$ cat config.mk
export PLATFORM = ihp-sg13g2
export DESIGN_NAME = alu_sequencer
export DESIGN_NICKNAME = d
export VERILOG_FILES = /design/src/rtl/alu_ctrl_pkg.sv /design/src/rtl/alu_decode.sv /design/src/rtl/alu_sequencer.sv
export SDC_FILE = /design/constraint.sdc
export NUM_CORES = 1
export LEC_CHECK = 0
export BUFFER_PORTS_ARGS = -buffer_cell sg13g2_buf_4
export CAP_MARGIN = 20
export CORE_AREA = 18 18 228 231
export CTS_BUF_LIST = sg13g2_buf_16
export DETAILED_ROUTE_END_ITERATION = 10
export DIE_AREA = 0 0 246 249
export GPL_ROUTABILITY_DRIVEN = 0
export GPL_TIMING_DRIVEN = 1
export REMOVE_ABC_BUFFERS = 1
export SLEW_MARGIN = 20
export SYNTH_ARGS = -nofsm -noshare
export SYNTH_HDL_FRONTEND = slang
export SYNTH_SLANG_ARGS = --single-unit
$ cat constraint.sdc
create_clock -name clk -period 2.6 [get_ports clk]
set_clock_uncertainty 0.15 [all_clocks]
set_input_delay 0.13 -clock clk [delete_from_list [all_inputs] [get_ports clk]]
set_output_delay 0.13 -clock clk [all_outputs]
set_load 0.01 [all_outputs]
$ cat src/rtl/alu_ctrl_pkg.sv
// Shared encodings, FSM states and the decoded-instruction record for the
// execute-stage ALU sequencer.
package alu_ctrl_pkg;

    localparam logic [2:0] SEL_ADD = 3'd0;
    localparam logic [2:0] SEL_SUB = 3'd1;
    localparam logic [2:0] SEL_AND = 3'd2;
    localparam logic [2:0] SEL_OR  = 3'd3;
    localparam logic [2:0] SEL_SLT = 3'd4;
    localparam logic [2:0] SEL_MUL = 3'd5;
    localparam logic [2:0] SEL_DIV = 3'd6;
    localparam logic [2:0] SEL_NOP = 3'd7;

    localparam logic [5:0] OP_RTYPE = 6'b000000;
    localparam logic [5:0] OP_ADDI  = 6'b001000;
    localparam logic [5:0] OP_SLTI  = 6'b001010;
    localparam logic [5:0] OP_ANDI  = 6'b001100;
    localparam logic [5:0] OP_ORI   = 6'b001101;
    localparam logic [5:0] OP_LW    = 6'b100011;
    localparam logic [5:0] OP_SW    = 6'b101011;
    localparam logic [5:0] OP_BEQ   = 6'b000100;

    localparam logic [5:0] FN_ADD = 6'b100000;
    localparam logic [5:0] FN_AND = 6'b100100;
    localparam logic [5:0] FN_OR  = 6'b100101;
    localparam logic [5:0] FN_SLT = 6'b101010;
    localparam logic [5:0] FN_MUL = 6'b011000;
    localparam logic [5:0] FN_DIV = 6'b011010;

    typedef enum logic [1:0] {
        ST_IDLE = 2'd0,
        ST_EXEC = 2'd1,
        ST_DONE = 2'd2
    } state_e;

    typedef enum logic [1:0] {
        IMM_REG = 2'd0,
        IMM_SE  = 2'd1,
        IMM_ZE  = 2'd2
    } imm_mode_e;

    typedef enum logic {
        DEST_RT = 1'b0,
        DEST_RD = 1'b1
    } dest_sel_e;

    typedef struct packed {
        logic [2:0] sel;
        imm_mode_e  imm_mode;
        dest_sel_e  dest_sel;
        logic       wb;
        logic       mem_rd;
        logic       mem_wr;
        logic       is_beq;
        logic       is_div;
        logic       illegal;
    } dec_t;

    function automatic logic [31:0] sign_ext16(input logic [15:0] v);
        return {{16{v[15]}}, v};
    endfunction

    function automatic logic [31:0] zero_ext16(input logic [15:0] v);
        return {16'h0000, v};
    endfunction

endpackage

$ cat src/rtl/alu_decode.sv
// Combinational opcode/funct decoder producing the control record consumed
// by the sequencer at accept time.
module alu_decode
    import alu_ctrl_pkg::*;
(
    input  logic [5:0] i_opcode,
    input  logic [5:0] i_funct,
    output dec_t       o_dec
);

    // Start from the illegal-instruction record and fill in recognised encodings.
    always_comb begin
        o_dec.sel      = SEL_NOP;
        o_dec.imm_mode = IMM_REG;
        o_dec.dest_sel = DEST_RT;
        o_dec.wb       = 1'b0;
        o_dec.mem_rd   = 1'b0;
        o_dec.mem_wr   = 1'b0;
        o_dec.is_beq   = 1'b0;
        o_dec.is_div   = 1'b0;
        o_dec.illegal  = 1'b1;
        case (i_opcode)
            OP_RTYPE: begin
                o_dec.dest_sel = DEST_RD;
                o_dec.wb       = 1'b1;
                o_dec.illegal  = 1'b0;
                case (i_funct)
                    FN_ADD: o_dec.sel = SEL_ADD;
                    FN_AND: o_dec.sel = SEL_AND;
                    FN_OR:  o_dec.sel = SEL_OR;
                    FN_SLT: o_dec.sel = SEL_SLT;
                    FN_MUL: o_dec.sel = SEL_MUL;
                    FN_DIV: begin
                        o_dec.sel    = SEL_DIV;
                        o_dec.is_div = 1'b1;
                    end
                    default: begin
                        o_dec.dest_sel = DEST_RT;
                        o_dec.wb       = 1'b0;
                        o_dec.illegal  = 1'b1;
                    end
                endcase
            end
            OP_ADDI, OP_SLTI: begin
                o_dec.sel      = (i_opcode == OP_ADDI) ? SEL_ADD : SEL_SLT;
                o_dec.imm_mode = IMM_SE;
                o_dec.wb       = 1'b1;
                o_dec.illegal  = 1'b0;
            end
            OP_ANDI, OP_ORI: begin
                o_dec.sel      = (i_opcode == OP_ANDI) ? SEL_AND : SEL_OR;
                o_dec.imm_mode = IMM_ZE;
                o_dec.wb       = 1'b1;
                o_dec.illegal  = 1'b0;
            end
            OP_LW: begin
                o_dec.sel      = SEL_ADD;
                o_dec.imm_mode = IMM_SE;
                o_dec.wb       = 1'b1;
                o_dec.mem_rd   = 1'b1;
                o_dec.illegal  = 1'b0;
            end
            OP_SW: begin
                o_dec.sel      = SEL_ADD;
                o_dec.imm_mode = IMM_SE;
                o_dec.mem_wr   = 1'b1;
                o_dec.illegal  = 1'b0;
            end
            OP_BEQ: begin
                o_dec.sel     = SEL_SUB;
                o_dec.is_beq  = 1'b1;
                o_dec.illegal = 1'b0;
            end
            default: begin
                o_dec.illegal = 1'b1;
            end
        endcase
    end

endmodule

$ cat src/rtl/alu_sequencer.sv
// Three-state execute-stage controller: registers ALU operands on accept,
// captures the external ALU result one cycle later, and holds it under valid/ready.
module alu_sequencer
    import alu_ctrl_pkg::*;
(
    input  logic        clk,
    input  logic        rst,
    input  logic        in_valid,
    output logic        in_ready,
    input  logic [5:0]  opcode,
    input  logic [5:0]  funct,
    input  logic [31:0] rs_val,
    input  logic [31:0] rt_val,
    input  logic [15:0] imm,
    input  logic [4:0]  rt_idx,
    input  logic [4:0]  rd_idx,
    output logic [31:0] alu_x,
    output logic [31:0] alu_y,
    output logic [2:0]  alu_sel,
    input  logic [31:0] alu_r,
    input  logic        alu_z,
    output logic        out_valid,
    input  logic        out_ready,
    output logic [31:0] res_data,
    output logic [4:0]  res_dest,
    output logic        res_wb,
    output logic        mem_rd,
    output logic        mem_wr,
    output logic        br_taken,
    output logic        err
);

    state_e      r_state;
    state_e      w_next_state;
    dec_t        w_dec;
    logic        w_accept;
    logic        w_div_zero;
    logic [31:0] w_y;

    logic [31:0] r_alu_x, r_alu_y;
    logic [2:0]  r_alu_sel;
    logic [4:0]  r_p_dest;
    logic        r_p_wb, r_p_mrd, r_p_mwr, r_p_beq, r_p_err;
    logic [31:0] r_res_data;
    logic [4:0]  r_res_dest;
    logic        r_res_wb, r_mem_rd, r_mem_wr, r_br_taken, r_err;

    alu_decode u_decode (
        .i_opcode (opcode),
        .i_funct  (funct),
        .o_dec    (w_dec)
    );

    assign w_accept   = in_valid & (r_state == ST_IDLE);
    assign w_div_zero = w_dec.is_div & (rt_val == 32'd0);

    // Operand Y source selected by the decoded immediate mode.
    always_comb begin
        w_y = rt_val;
        case (w_dec.imm_mode)
            IMM_SE:  w_y = sign_ext16(imm);
            IMM_ZE:  w_y = zero_ext16(imm);
            default: w_y = rt_val;
        endcase
    end

    // State register.
    always_ff @(posedge clk) begin
        if (rst) begin
            r_state <= ST_IDLE;
        end else begin
            r_state <= w_next_state;
        end
    end

    // Next-state logic.
    always_comb begin
        w_next_state = r_state;
        case (r_state)
            ST_IDLE: w_next_state = in_valid ? ST_EXEC : ST_IDLE;
            ST_EXEC: w_next_state = ST_DONE;
            ST_DONE: w_next_state = out_ready ? ST_IDLE : ST_DONE;
            default: w_next_state = ST_IDLE;
        endcase
    end

    // Handshake outputs decoded from the state register.
    always_comb begin
        in_ready  = 1'b0;
        out_valid = 1'b0;
        case (r_state)
            ST_IDLE: in_ready  = 1'b1;
            ST_EXEC: in_ready  = 1'b0;
            ST_DONE: out_valid = 1'b1;
            default: in_ready  = 1'b0;
        endcase
    end

    // Operands and decoded flags load on accept; results load only when leaving EXEC,
    // so every output is stable for as long as DONE is held.
    always_ff @(posedge clk) begin
        if (rst) begin
            r_alu_x    <= 32'd0;
            r_alu_y    <= 32'd0;
            r_alu_sel  <= SEL_NOP;
            r_p_dest   <= 5'd0;
            r_p_wb     <= 1'b0;
            r_p_mrd    <= 1'b0;
            r_p_mwr    <= 1'b0;
            r_p_beq    <= 1'b0;
            r_p_err    <= 1'b0;
            r_res_data <= 32'd0;
            r_res_dest <= 5'd0;
            r_res_wb   <= 1'b0;
            r_mem_rd   <= 1'b0;
            r_mem_wr   <= 1'b0;
            r_br_taken <= 1'b0;
            r_err      <= 1'b0;
        end else if (w_accept) begin
            r_alu_x   <= rs_val;
            r_alu_y   <= w_y;
            r_alu_sel <= w_dec.sel;
            r_p_dest  <= w_dec.illegal ? 5'd0 :
                         ((w_dec.dest_sel == DEST_RD) ? rd_idx : rt_idx);
            r_p_wb    <= w_dec.wb & ~w_div_zero;
            r_p_mrd   <= w_dec.mem_rd;
            r_p_mwr   <= w_dec.mem_wr;
            r_p_beq   <= w_dec.is_beq;
            r_p_err   <= w_dec.illegal | w_div_zero;
        end else if (r_state == ST_EXEC) begin
            r_res_data <= r_p_err ? 32'd0 : alu_r;
            r_res_dest <= r_p_dest;
            r_res_wb   <= r_p_wb;
            r_mem_rd   <= r_p_mrd;
            r_mem_wr   <= r_p_mwr;
            r_br_taken <= r_p_beq & alu_z;
            r_err      <= r_p_err;
        end else begin
            r_res_data <= r_res_data;
        end
    end

    assign alu_x    = r_alu_x;
    assign alu_y    = r_alu_y;
    assign alu_sel  = r_alu_sel;
    assign res_data = r_res_data;
    assign res_dest = r_res_dest;
    assign res_wb   = r_res_wb;
    assign mem_rd   = r_mem_rd;
    assign mem_wr   = r_mem_wr;
    assign br_taken = r_br_taken;
    assign err      = r_err;

endmodule

==> out/metrics.yaml, run 1 <==
drv_fanout: 1
ys_types: 34
fin_nets: 1358
swShare_pct: 17.5
ctsResizeCount: 0
slew_viol_final: 0
yosysWarnings: 1
arrival_ns: 2.15
cts_setup_buffers: 0
dp_hpwl_um: 24100
rows: 56
setup.worst_path.class: "in -> reg"
grt_pass1_wl_um: 47800
final_layout_size_suffix_gt1_share_pct: 26.6
ctsHoldBuffers: 130
cts.root.buffer_cell: "buf_16"
worst-path-max-fanout: 8
post-route-min-period_ns: 2.14
start_util_pct: 24.5
intPower_mw: 5.75
cts_buffers: 49
grt_pass1_vias: 6608
clock_path_buffers: 3
violations: "max-fanout violations"
io_pins: 250
yosysSeqAreaShare_pct: 54.5
cp_num_buf_inv: 5
area_growth_pct: 80.3
ctsHtreeMaxLevel: 5
status: "finished with violations"
synthCells: 662
ant_nets: 0
vias: 6152
ys_seq_elements: 121
dieHeight_um: 249
clock-sinks: 121
drc: 0
p_leak_nw: 1750
grt_util_all_layers_pct: 6.89
antenna_found_initial: 0
dpl_cell_area_um2: 15200
worstMarginPinSlew_ns: 0.279
n_tap_cell: 0
wirelength_um: 31800
syn_area_per_cell_um2: 16.4
cts.reportedPaths.clkPinSlew_ns: 0.02
port_buffers: 249
diodes: 0
wl_per_cell_um: 26.0
cts_tree: "built"
first_pass_iters: 4
grt_max_degree: 17
drt_iter0_drc: 314
combinationalPowerShare_pct: 9.5
gr-usage-metal3_pct: 10.7
power_switching_mw: 1.22
rsz0062_at_grt: "false"
synth_area_um2: 10900
fmax_ghz: 0.467
cp-start-kind: "input pin"
gr-total-overflow: 0
vdd_drop_max_mv: 4.33
use_metal4_pct: 0.216
finalCritPeriodShare_pct: 82.4
seqPwrFrac_pct: 38.5
critPathRequiredTime_ns: 2.61
critPathMaxStageDelay_ns: 0.39
cap_violations: 0
crit_path_top_delay_cell: "dlygate4sd3_1"
endpoint_kind: "flip-flop"
powerDensity_nw_per_um2: 355
insertion_delay_ns: 0.28
crit_chain: "dlygate4sd3_1 > buf_4 > nor2b_2 > nand3b_1 > a21o_1 > buf_1 > buf_1 > mux2_1 > dlygate4sd3_1 > a21oi_2"
die-area_um2: 61300
slew_headroom_pct: 88.9
via_per_inst: 5.03
hp-class: "in -> reg"
grt_use_metal2_pct: 17.4
tns_ns: 0
design_area_um2: 19600
finalSetupViolCount: 0
hold_violations: 0
chipWidth_um: 246
power.share.clock_pct: 52.1
coreArea_um2: 44400
critPathTopFamily: "buffers and inverters"
busiest_layer: "Metal2"
-- logic make-up (layout without fill, tap and decap cells) --
family	after synthesis	in the layout	synth area share [%]
multiplexers	17	17	2.83
other	1	121	0.0667
buffers and inverters	90	532	7.12
AND/OR/NAND/NOR	259	259	19.8
XOR/XNOR	1	1	0.133
flip-flops	121	121	54.5
AO/OA/AOI/OAI	173	173	15.6
-- registers in the layout (all words and copies together) (netlist names), 2 cells and up --
register,flops
alu_sel,3
alu_x,32
alu_y,32
r_p_dest,5
r_state,2
res_data,32
res_dest,5
-- through the flow --
step	std cells	power [mW]	worst slack, ns	utilization, %	hold slack, ns
after floorplan	730	2.89	0.472	-	0.0327
after global placement	1038	3.22	0.947	34.3	0.132
after detailed placement	1038	3.23	0.896	34.3	0.137
after CTS	1224	7.01	0.475	44.2	0.0114
after global routing	1224	7.17	0.324	44.2	0.0291
final	1224	6.97	0.458	44.2	0.0338
-- placed cells by master, fill, tap and decap left out --
master	synthesis	routed
nand2b_1	7	7
a21o_1	4	4
a21oi_2	16	16
nor4_1	7	7
buf_1	28	56
o21ai_1	43	43
or2_1	3	3
nand2_2	1	1
mux2_1	17	17
buf_2	15	3
nand4_1	2	2
nand3b_1	3	3
and3_1	3	3
nor3_1	5	5
buf_16	2	49
a22oi_1	7	7
nand2_1	142	142
nor4_2	1	1
nor2b_2	2	2
nand3_1	48	48
buf_4	3	249
dfrbpq_1	121	121
a221oi_1	2	2
and4_1	1	1
or4_1	2	2
and2_1	10	10
inv_1	38	45
nor2_1	11	11
xnor2_1	1	1
nor2_2	4	4
tiehi	1	121
dlygate4sd3_1	0	130
a21oi_1	101	101
nor2b_1	7	7
-- power groups by stage --
stage                     logic (mW)  clock network (mW)  registers [mW]
after CTS                      0.658                3.67            2.68
after floorplan                0.179                   0            2.71
after detailed placement       0.531                   0            2.70
after global placement         0.527                   0            2.70
after global routing           0.719                3.77            2.69
final                          0.660                3.63            2.68
-- synthesized netlist by cell type --
cell / count / share of area (%)
mux2_1: 17 / 2.8
buf_4: 3 / 0.40
nor2b_2: 2 / 0.23
xnor2_1: 1 / 0.13
nor2_2: 4 / 0.40
inv_1: 38 / 1.9
a21o_1: 4 / 0.47
and2_1: 10 / 0.83
buf_8: 4 / 0.87
or2_1: 3 / 0.25
nor3_1: 5 / 0.42
and4_1: 1 / 0.13
nor4_1: 7 / 0.70
nand2b_1: 7 / 0.58
and3_1: 3 / 0.35
o21ai_1: 43 / 3.6
nand2_2: 1 / 0.10
nand2_1: 142 / 9.5
buf_1: 28 / 1.9
a21oi_2: 16 / 2.1
a22oi_1: 7 / 0.70
nor2_1: 11 / 0.73
nand3b_1: 3 / 0.35
nand4_1: 2 / 0.20
or4_1: 2 / 0.27
a221oi_1: 2 / 0.27
a21oi_1: 101 / 8.4
nor4_2: 1 / 0.20
dfrbpq_1: 121 / 54
tiehi: 1 / 0.067
buf_2: 15 / 1.3
nand3_1: 48 / 4.0
nor2b_1: 7 / 0.58
buf_16: 2 / 0.83
-- worst paths after layout --
kind	from	endpoint	slack, ns	cells after the start
worst max-delay path	opcode[2]	alu_y[5]	0.46	10
worst max register to register	r_p_err	res_data[21]	0.81	7
worst min-delay path	funct[0]	r_p_err	0.03	4
worst min register to register	r_p_mwr	mem_wr	0.14	2
-- layout make-up --
type                       count  area, um2
sequential                   121       5930
multi-input combinational    450       4170
tie                          121        878
inverter                      38        207
fill                        2573      24800
clock inverter                 7       38.1
clock buffer                  49       2220
timing repair buffer         438       6170
-- worst register-to-register path, stage by stage, from the launching register on --
cell           delay, ns
dfrbpq_1            0.17
inv_1               0.16
buf_1               0.21
buf_1               0.18
buf_1               0.20
nand3_1             0.12
a21oi_1             0.10
dlygate4sd3_1       0.38
-- per-layer routing --
| metal | routed length [um] | part of all wire [%] |
|---|---|---|
| Metal2 | 17400 | 55 |
| Metal3 | 13800 | 43 |
| Metal4 | 589 | 1.9 |
| Metal5 | 0 | 0 |
Power figures use the tool's default switching activity.
==> run 2, diff against run 1 <==
- clock period: 2.6 -> 2 ns (I/O delays scaled with it)
==> run 2 against run 1 <==
The flow still finishes with violations (max-fanout violations). Count of clock-buffer cells in the layout stayed put. Clock power is 30% higher. Routed wire length up 1.9%. Sequential power increased by 30%. Global-route usage rose by 0.12 points. Core utilization up 0.27 points. Worst setup slack worse by 0.36 ns. First-iteration DRC count decreased by 11%. Power is 30% higher. Register-to-register slack got worse by 0.58 ns. Largest cell class unchanged.
==> out/metrics.yaml, run 2 (synthesis results as in run 1) <==
status: "finished with violations"
violations: "max-fanout violations"
tns_ns: 0  # unchanged
dp_hpwl_um: 24400  # +1.0%
wl_metal4_um: 932  # +58%
drc: 0  # unchanged
fin_ws_ns: 0.0954  # -0.362 ns
cts_buffers: 49  # unchanged
first_pass_iters: 4  # unchanged
post-route-min-period_ns: 1.90
rows: 56  # unchanged
p_leak_nw: 1750  # -0.11%
cts.root.buffer_cell: "buf_16"
vias: 6433  # +4.6%
ctsHtreeMaxLevel: 5  # unchanged
coreArea_um2: 44400  # unchanged
setup.worst_path.class: "in -> reg"
final_common_cell: "buf_4"
final_layout_size_suffix_gt1_share_pct: 26.5  # about the same
via_per_inst: 5.20  # +3.6%
gr-total-overflow: 0  # unchanged
cp-start-kind: "input pin"
area_growth_pct: 81.4
n_tap_cell: 0  # unchanged
dr_wl_metal3_um: 14000  # +1.7%
insertion_delay_ns: 0.28  # about the same
worstMarginPinSlew_ns: 0.374  # +0.0945 ns
drt_iter0_drc: 279  # -11%
hold_violations: 0  # unchanged
drv_fanout: 1  # unchanged
port_buffers: 249  # unchanged
endpoint_kind: "flip-flop"
grt_util_all_layers_pct: 7.02  # +0.12 points
finalSetupViolCount: 0  # unchanged
start_util_pct: 24.5  # unchanged
chipWidth_um: 246  # unchanged
slew_viol_final: 0  # unchanged
grt_pass1_vias: 6623  # +0.23%
diodes: 0  # unchanged
crit_chain: "dlygate4sd3_1 > buf_4 > nor2b_2 > nand3b_1 > a21o_1 > buf_2 > mux2_1 > dlygate4sd3_1 > a21oi_2"
cts_tree: "built"
pre_cts_slack_ns: 0.436  # -0.459 ns
cts.reportedPaths.clkPinSlew_ns: 0.02  # about the same
final_cell_mix: "buf_4, nand2_1, dlygate4sd3_1, dfrbpq_1, tiehi"
die-area_um2: 61300  # unchanged
arrival_ns: 1.92  # -0.23 ns
clock-sinks: 121  # unchanged
clock_path_buffers: 3  # unchanged
finalCritPeriodShare_pct: 95.2
antenna_found_initial: 0  # unchanged
grt_pass1_wl_um: 48600  # +1.7%
routed.top_layer: "Metal5"
wl_per_cell_um: 26.2  # +0.89%
crit_top_cell: "dlygate4sd3_1"
rrSetupSlack_ns: 0.23  # -0.58 ns
io_pins: 250  # unchanged
critPathRequiredTime_ns: 2.01  # -0.60 ns
powerDensity_nw_per_um2: 461  # +30%
fmax_ghz: 0.525
total_power_mw: 9.09  # +30%
crit_path_top_delay_cell: "dlygate4sd3_1"
worst-path-max-fanout: 8  # unchanged
wirelength_um: 32400  # +1.9%
wl_metal2_um: 17400  # +0.10%
critPathMaxStageDelay_ns: 0.39  # about the same
hp-class: "in -> reg"
fin_nets: 1370  # +0.88%
cap_violations: 0  # unchanged
slew_headroom_pct: 85.1  # -3.8 points
dpl_cell_area_um2: 15300  # +0.33%
dieHeight_um: 249  # unchanged
design_area_um2: 19700  # +0.61%
vdd_drop_max_mv: 25.8  # +500%
ant_nets: 0  # unchanged
grt_max_degree: 17  # unchanged
run 2: changes by cell type in the layout (fill, tap and decap cells not counted), sizes merged:
cell         delta
dlygate4sd3     +3
buf             +9
run 2: what timing repair did:
item	4_1_cts	5_1_grt
gates resized for setup	0	2
hold endpoints to repair	112	0
setup buffers	0	2
endpoints found under the setup margin	0	14
hold buffers	133	0
run 2: area by class of cell:
cell class                      count  area, um2
Multi-Input combinational cell    450       4170
Tie cell                          121        878
Clock inverter                      7       38.1
Inverter                           38        207
Fill cell                        2560      24700
Timing Repair Buffer              450       6290
Sequential cell                   121       5930
Clock buffer                       49       2220
run 2: critical path: cells and delay by family:
family / cells / cell delay, ns
buf+inv: 4 / 1.09
compound gates: 2 / 0.32
mux: 1 / 0.18
simple gates: 2 / 0.22
run 2: stage by stage:
step	utilization, %	hold slack [ns]	cells
2_1_floorplan	-	0.00272	730
3_3_place_gp	34.4	0.122	1045
3_5_place_dp	34.4	0.127	1045
4_1_cts	44.4	0.0259	1234
5_1_grt	44.5	0.0526	1236
6_report	44.5	0.0468	1236
run 2: where the power goes:
part	internal, mW	switching (mW)
sequential	3.44	0.0506
combinational	0.497	0.372
clock	3.55	1.18
total	7.49	1.60
run 2: layer usage:
metal / vias up / track usage [%]
Metal4: 2 / 0.115
Metal1: 3347 / -
Metal3: 154 / 10.9
Metal5: - / 0
Metal2: 2930 / 17.8
run 2: worst paths after layout:
kind / startpoint / endpoint / depth (start not counted)
max: opcode[2] / alu_y[7] / 9
min: funct[3] / r_p_err / 5
max reg2reg: r_state[1] / alu_x[28] / 7
min reg2reg: r_p_dest[4] / res_dest[4] / 2
==> run 3, diff against run 2 <==
==> constraint.sdc (replaced) <==
create_clock -name clk -period 2 [get_ports clk]
set_clock_uncertainty 0.15 [all_clocks]
set_input_delay 0.2 -clock clk [delete_from_list [all_inputs] [get_ports clk]]
set_output_delay 0.2 -clock clk [all_outputs]
set_load 0.01 [all_outputs]
==> run 3 against run 2 <==
The flow still finishes with violations (max-fanout violations). Power is 0.66% lower. Global-route usage is 0.18 points lower. Combinational power is 6.6% lower. Critical endpoint unchanged.
==> out/metrics.yaml, run 3 (synthesis results as in run 1) <==
ctsHtreeMaxLevel: 5  # unchanged
fin_cells: 1196  # -3.2%
slew_headroom_pct: 83.5  # -1.6 points
fin_nets: 1330  # -2.9%
final_layout_size_suffix_gt1_share_pct: 27.1  # +0.55 points
cts.reportedPaths.clkPinSlew_ns: 0.02  # about the same
ant_nets: 0  # unchanged
cts_tree: "built"
critPathRequiredTime_ns: 2.01  # about the same
fillers: 2613  # +2.1%
placedCellCount: 1050  # +0.48%
grt_util_all_layers_pct: 6.83  # -0.18 points
final_cell_mix: "buf_4, nand2_1, dfrbpq_1, tiehi, a21oi_1"
chipWidth_um: 246  # unchanged
p_leak_nw: 1780  # +1.5%
vdd_drop_max_mv: 7.17  # -72%
io_pins: 250  # unchanged
slew_viol_final: 0  # unchanged
drt_iter0_drc: 282  # +1.1%
hold_violations: 0  # unchanged
grt_use_metal2_pct: 17.2  # -0.56 points
holdWs_ns: 0.0324  # -0.0144 ns
design_area_um2: 19000  # -3.5%
worst-path-max-fanout: 8  # unchanged
status: "finished with violations"
wl_metal2_um: 17100  # -1.6%
endpoint_kind: "flip-flop"
powerDensity_nw_per_um2: 474  # +2.9%
rows: 56  # unchanged
post-route-min-period_ns: 1.66  # -0.246 ns
dieHeight_um: 249  # unchanged
arrival_ns: 1.67  # -0.25 ns
use_metal4_pct: 0.144  # +0.029 points
area_growth_pct: 75.0
drv_fanout: 1  # unchanged
grt_max_degree: 17  # unchanged
n_tap_cell: 0  # unchanged
finish.utilization_pct: 42.9  # -1.5 points
dpl_cell_area_um2: 15300  # +0.23%
gr-usage-metal3_pct: 10.7  # -0.23 points
insertion_delay_ns: 0.28  # about the same
dp_hpwl_um: 24800  # +1.7%
setup.worst_path.class: "in -> reg"
cap_violations: 0  # unchanged
finalCritPeriodShare_pct: 82.9  # -12 points
total_power_mw: 9.03  # -0.66%
start_util_pct: 24.5  # unchanged
port_buffers: 249  # unchanged
drc: 0  # unchanged
violations: "max-fanout violations"
worstMarginPinSlew_ns: 0.413  # +0.0393 ns
coreArea_um2: 44400  # unchanged
via_per_inst: 5.08  # -2.3%
wl_metal4_um: 813  # -13%
hp-class: "in -> reg"
wirelength_um: 31800  # -1.8%
ctsResizeCount: 0  # unchanged
cp-start-kind: "input pin"
die-area_um2: 61300  # unchanged
busiest_layer: "Metal2"
rsz0062_at_grt: "false"
grt_pass1_wl_um: 47100  # -3.2%
dr_wl_metal3_um: 13800  # -1.4%
gr-total-overflow: 0  # unchanged
wl_per_cell_um: 26.6  # +1.4%
cts.root.buffer_cell: "buf_16"
fmax_ghz: 0.603  # +15%
final_common_cell: "buf_4"
clock-sinks: 121  # unchanged
vias: 6079  # -5.5%
finalSetupViolCount: 0  # unchanged
diodes: 0  # unchanged
grt_pass1_vias: 6396  # -3.4%
first_pass_iters: 4  # unchanged
antenna_found_initial: 0  # unchanged
clock_path_buffers: 3  # unchanged
cts_buffers: 49  # unchanged
-- run 3: cell count changes in the layout (fill, tap and decap cells not counted) --
cell | previous run | this run
buf_2 | 6 | 2
dlygate4sd3_1 | 133 | 90
buf_1 | 62 | 69
-- run 3: area by class of cell --
| class | count | area (um2) | share of cell area, % |
|---|---|---|---|
| Tie cell | 121 | 878 | 4.61 |
| Clock buffer | 49 | 2220 | 11.7 |
| Sequential cell | 121 | 5930 | 31.1 |
| Inverter | 38 | 207 | 1.09 |
| Clock inverter | 7 | 38.1 | 0.200 |
| Multi-Input combinational cell | 450 | 4170 | 21.9 |
| Timing Repair Buffer | 410 | 5600 | 29.4 |
-- run 3: path summary, 6_finish.rpt --
kind              start  depth (start not counted)  slack (ns)            to
max           opcode[2]                          8        0.34      alu_y[7]
min             imm[12]                          4        0.03     alu_y[12]
max reg2reg  r_state[0]                          5        0.45  res_data[25]
min reg2reg      r_p_wb                          2        0.14        r_p_wb
-- run 3: layer usage --
layer | up-vias | part of all wire, %
Metal1 | 3277 | -
Metal2 | 2709 | 54
Metal3 | 93 | 43
Metal4 | 0 | 2.6
Metal5 | - | 0
-- run 3: critical path: stages --
cell and delay (ns):
dlygate4sd3_1 0.38, buf_4 0.11, nor2b_2 0.09, nand3b_1 0.11
a21o_1 0.22, buf_1 0.26, mux2_1 0.23, a21oi_2 0.07
-- run 3: power by group --
| group | internal (mW) | switching, mW |
|---|---|---|
| clock network | 3.55 | 1.17 |
| logic | 0.449 | 0.364 |
| registers | 3.44 | 0.0489 |
-- run 3: what timing repair did --
action / in CTS / in global routing
setup buffers: 0 / 0
hold buffers: 90 / 0
hold endpoints to repair: 89 / 0
-- run 3: through the flow --
stage	setup TNS [ns]	worst slack, ns
after CTS	0	0.359
after detailed placement	0	0.401
after floorplan	-0.844	-0.128
after global routing	0	0.264
final	0	0.342
after global placement	0	0.439
